### src/rtl/serial_adder.sv
// serial_adder
//   Bit-serial adder: adds two WIDTH-bit operands plus a carry-in, one bit
//   per clock, through a single full-adder cell and a carry flop. A
//   start/busy/done handshake frames each operation. After an operation is
//   accepted, busy stays high for exactly WIDTH cycles. Then done pulses for
//   one cycle. A start seen in the DONE cycle launches the next operation
//   with no idle gap.
//
// Ports
//   clk    in   1      clock, rising edge
//   rst    in   1      asynchronous active-high reset
//   start  in   1      request, sampled when not busy
//   a      in   WIDTH  operand A, captured on accepted start
//   b      in   WIDTH  operand B, captured on accepted start
//   cin    in   1      carry-in, captured on accepted start
//   busy   out  1      addition in progress
//   done   out  1      one-cycle pulse; sum/cout valid from this cycle
//   sum    out  WIDTH  result; bits enter at the MSB and move toward the LSB
//   cout   out  1      final carry-out
//
// All outputs come straight from flops.

module serial_adder #(
  parameter int WIDTH = 8
) (
  input  logic             clk,
  input  logic             rst,
  input  logic             start,
  input  logic [WIDTH-1:0] a,
  input  logic [WIDTH-1:0] b,
  input  logic             cin,
  output logic             busy,
  output logic             done,
  output logic [WIDTH-1:0] sum,
  output logic             cout
);

  localparam int CW = $clog2(WIDTH + 1);
  localparam logic [CW-1:0] LAST_BIT = CW'(WIDTH - 1);

  typedef enum logic [1:0] {
    S_IDLE = 2'd0,
    S_RUN  = 2'd1,
    S_DONE = 2'd2
  } state_t;

  state_t           state_q, state_d;
  logic [WIDTH-1:0] a_q, a_d;
  logic [WIDTH-1:0] b_q, b_d;
  logic             carry_q, carry_d;
  logic [CW-1:0]    cnt_q, cnt_d;
  logic [WIDTH-1:0] sum_q, sum_d;
  logic             cout_q, cout_d;
  logic             busy_q, busy_d;
  logic             done_q, done_d;

  // The single full-adder cell works on the current LSBs and the carry flop.
  logic s_bit;
  logic c_next;
  assign s_bit  = a_q[0] ^ b_q[0] ^ carry_q;
  assign c_next = (a_q[0] & b_q[0]) | (a_q[0] & carry_q) | (b_q[0] & carry_q);

  // The new sum bit enters at the MSB. After WIDTH shifts, bit 0 of the
  // result has reached the LSB. A one-bit result register has nothing to
  // shift, so WIDTH=1 needs its own case.
  logic [WIDTH-1:0] sum_shift;
  generate
    if (WIDTH == 1) begin : g_w1
      assign sum_shift = s_bit;
    end else begin : g_wn
      assign sum_shift = {s_bit, sum_q[WIDTH-1:1]};
    end
  endgenerate

  always_comb begin
    state_d = state_q;
    a_d     = a_q;
    b_d     = b_q;
    carry_d = carry_q;
    cnt_d   = cnt_q;
    sum_d   = sum_q;
    cout_d  = cout_q;

    case (state_q)
      S_IDLE: begin
        if (start) begin
          a_d     = a;
          b_d     = b;
          carry_d = cin;
          cnt_d   = '0;
          state_d = S_RUN;
        end
      end
      S_RUN: begin
        a_d     = a_q >> 1;
        b_d     = b_q >> 1;
        carry_d = c_next;
        sum_d   = sum_shift;
        cnt_d   = cnt_q + CW'(1);
        if (cnt_q == LAST_BIT) begin
          cout_d  = c_next;
          state_d = S_DONE;
        end
      end
      S_DONE: begin
        // A start in this cycle begins the next operation with no gap.
        if (start) begin
          a_d     = a;
          b_d     = b;
          carry_d = cin;
          cnt_d   = '0;
          state_d = S_RUN;
        end else begin
          state_d = S_IDLE;
        end
      end
      default: state_d = S_IDLE;
    endcase

    // Register busy/done from the next state so that both are flop outputs.
    busy_d = (state_d == S_RUN);
    done_d = (state_d == S_DONE);
  end

  always_ff @(posedge clk or posedge rst) begin
    if (rst) begin
      state_q <= S_IDLE;
      a_q     <= '0;
      b_q     <= '0;
      carry_q <= 1'b0;
      cnt_q   <= '0;
      sum_q   <= '0;
      cout_q  <= 1'b0;
      busy_q  <= 1'b0;
      done_q  <= 1'b0;
    end else begin
      state_q <= state_d;
      a_q     <= a_d;
      b_q     <= b_d;
      carry_q <= carry_d;
      cnt_q   <= cnt_d;
      sum_q   <= sum_d;
      cout_q  <= cout_d;
      busy_q  <= busy_d;
      done_q  <= done_d;
    end
  end

  assign busy = busy_q;
  assign done = done_q;
  assign sum  = sum_q;
  assign cout = cout_q;

endmodule

### config.mk
export PLATFORM = asap7
export DESIGN_NAME = serial_adder
export DESIGN_NICKNAME = d
export VERILOG_FILES = /design/src/rtl/serial_adder.sv
export SDC_FILE = /design/constraint.sdc
export NUM_CORES = 1
export LEC_CHECK = 0
export ABC_AREA = 0
export BUFFER_PORTS_ARGS = -buffer_cell BUFx2_ASAP7_75t_R
export CAP_MARGIN = 20
export CORE_ASPECT_RATIO = 1.25
export CORE_MARGIN = 2.5
export CORE_UTILIZATION = 51
export CORNER = TC
export CTS_CLUSTER_SIZE = 12
export DETAILED_ROUTE_END_ITERATION = 8
export HOLD_SLACK_MARGIN = 5.0
export PLACE_DENSITY = 0.71
export SYNTH_ARGS = -nofsm -noshare
export SYNTH_HDL_FRONTEND = slang
export SYNTH_SLANG_ARGS = --single-unit
### constraint.sdc
# times in ps, capacitances in fF
create_clock -name clk -period 605 [get_ports clk]
set_input_delay 30.25 -clock clk [delete_from_list [all_inputs] [get_ports clk]]
set_output_delay 30.25 -clock clk [all_outputs]
set_load 1 [all_outputs]
==> results by group <==
Power and ir drop
  • Leakage: 16.5 nW
  • P per Cell Area: 10700 nW/um2
  • Maximum VDD drop: 0.00210 V

Clock network
  • CTS root buffer: BUFx2
  • CTS Buf Count: 5
  • Cts hold-fix bufs: 2
  • Clk buf depth: 2
  • Post-CTS Setup Bufs: 0
  • # H-tree levels: 2
  • Worst skew pair latency: 50 ps
  • TritonCTS Sinks: 32
  • CTS tree: done
  • Post-CTS Resized: 0
  • Clock transition at path regs: 30 ps

STA
  • Crit path time final: 324 ps
  • Worst Setup Slack, final: 281 ps
  • # setup viols final: 0
  • RSZ-0062 raised after global routing: no
  • WHS: 14.8 ps
  • Setup Skew: 4.10 ps
  • Final hold vios: 0
  • Worst slew margin: 0.166
  • Final worst-path cycle share: 0.536
  • Setup_tns: 0 ps
  • Slew Limit Fails: 0
  • Tightest Pin Transition: 267 ps
  • Fmax: 3080 MHz

Critical path
  • Crit-path cells: NAND2x2 > OA21x2 > AO221x2
  • CP required: 638 ps
  • CP top delay family: flip-flops
  • CP Launch Type: flip-flop
  • Max FO, Critical Path: 28
  • WP buf/inv: 0
  • Slowest CP cell: DFFASRHQNx1
  • Crit path kind: flip-flop to flip-flop
  • Critical Path End Type: flip-flop
  • Arr. time, crit path: 357 ps
  • Crit path largest cell delay: 153 ps

Synthesis
  • Cell count after synthesis: 147
  • Adder-cell area share of the yosys netlist: 0.00870
  • Simple-Gate Fraction of Synth Area: 0.133
  • Main combinational cell family by area after synthesis: compound AO/OA/AOI/OAI gates
  • Commonest cells post-synth: 33 x INVx1, 32 x DFFASRHQNx1, 18 x AND3x1, 15 x AO221x2
  • Ys flop type: DFFASRHQNx1
  • Synth top area share: 0.517
  • Distinct cells, synth: 28
  • XOR/XNOR share of the synthesized area: 0.0137
  • Synthesized cell area: 23.5 um2
  • Synth top area cells: DFFASRHQNx1 52%, AO221x2 10%, AND3x1 6.7%
  • Most frequent cell after synthesis: INVx1
  • Largest area contributor in the synthesized netlist: DFFASRHQNx1
  • Compound-gate portion of the synthesized area: 0.197
  • Sequential area share after synthesis: 0.517
  • Synth warn: 1
  • Avg Cell Area, Syn: 0.160 um2
  • Async SR Flop Fraction: 1.00
  • Synth Register Bits: 32

Route
  • Final WL: 447 um
  • Router iterations before antenna repair: 4
  • Wirelength per Cell: 1.71 um
  • Initial DRC count: 99
  • DR DRC count: 0
  • Routed Antenna Nets: 0
  • Vias: 1586
  • Post-DR vias/cell: 6.05

GRT
  • M2 GRT Util: 0.0769
  • Busiest grt layer: M2
  • Number of global-route vias before repair: 1463
  • GRT Util Overall: 0.0387
  • First-pass GRT wire length: 695 um
  • M4 GRT Util: 0.0141
  • M3 usage: 0.0755
  • Gr ovfl total: 0
  • Largest net degree at the start of global routing: 33

Floorplan
  • Rows: 27
  • Initial cell density of the core: 0.537
  • Core area: 43.7 um2
  • Die area: 139 um2
  • Ports: 31
  • Die width: 11.1 um
  • Die H: 12.6 um

Final layout
  • Fraction of layout cells with a size suffix above 1: 0.356
  • Antenna Cells: 0
  • # nets final: 228
  • P&R area growth vs syn: 19.8%

Min path
  • HP Class: input pin to flip-flop

Place
  • RePlAce Congestion: 0.486
  • Post-DP HPWL: 329 um
  • IO Port Bufs: 30
  • Pre-CTS setup slack: 286 ps

Job
  • Max-cap viol count: 0

Outcome
  • Status: finished clean
cells by family after synthesis:
family	count (synthesis)
fa+ha+maj	1
flops	32
simple gates	33
buf+inv	45
compound gates	33
xor+xnor	2
other cells	1
area by class of cell:
| class | instances | area (um2) |
|---|---|---|
| Clock buffer | 8 | 0.685 |
| Fill cell | 238 | 15.6 |
| Inverter | 35 | 1.74 |
| Multi-Input combinational cell | 69 | 8.27 |
| Sequential cell | 32 | 12.1 |
| Tap cell | 54 | 1.57 |
| Tie cell | 32 | 1.40 |
| Timing Repair Buffer | 32 | 2.33 |
metrics by stage:
stage                     instance area (um2)  power, mW   util  instances
final                                    28.1      0.301  0.644        262
after CTS                                28.1      0.303  0.644        262
after global placement                   27.3      0.263  0.625        252
after floorplan                          24.8      0.255      -        178
after detailed placement                 27.3      0.266  0.625        252
after global routing                     28.1      0.313  0.644        262
power breakdown:
group / internal, mW / switching [mW] / leakage, nW
logic: 0.0749 / 0.0630 / 10.3
clock network: 0.0171 / 0.0202 / 0.716
registers: 0.102 / 0.0243 / 5.53
worst reg2reg max path: cells and delay by family (launching register included):
family,cells,stage delay (ps)
flops,1,153
simple gates,1,49
compound gates,2,106
final timing paths:
kind                             to       start  cells past startpoint  slack (ps)
max                          a_q[6]  state_q[0]                      3         281
min                          a_q[0]        a[0]                      3          15
max reg2reg                  a_q[6]  state_q[0]                      3         281
min reg2reg                    cout        cout                      1          57
max in group asynchronous  cnt_q[1]         rst                      2         516
min in group asynchronous    sum[0]         rst                      2          45
registers in the layout, summed over array words and instances, names as in the netlist:
register / count
cout: 1
b_q: 8
a_q: 8
done: 1
cnt_q: 4
sum: 8
carry_q: 1
state_q: 1
routing by layer:
metal	wire length (um)	part of all wire
M6	0	0
M7	0	0
M5	34	0.076
M3	219	0.49
M2	152	0.34
M4	41	0.092
layout by cell type (no fill, tap or decap), drive strengths merged, types with 2 or more instances in the layout:
master     synthesis  routed
TIEHI              1      32
AO32               4       4
DFFASRHQN         32      32
NAND2              2       2
INV               35      35
OR3                8       8
AND3              18      18
AOI21              2       2
BUF               10      40
OA21               8       8
AO221             15      15
XNOR2              2       2
Power figures use the tool's default switching activity.
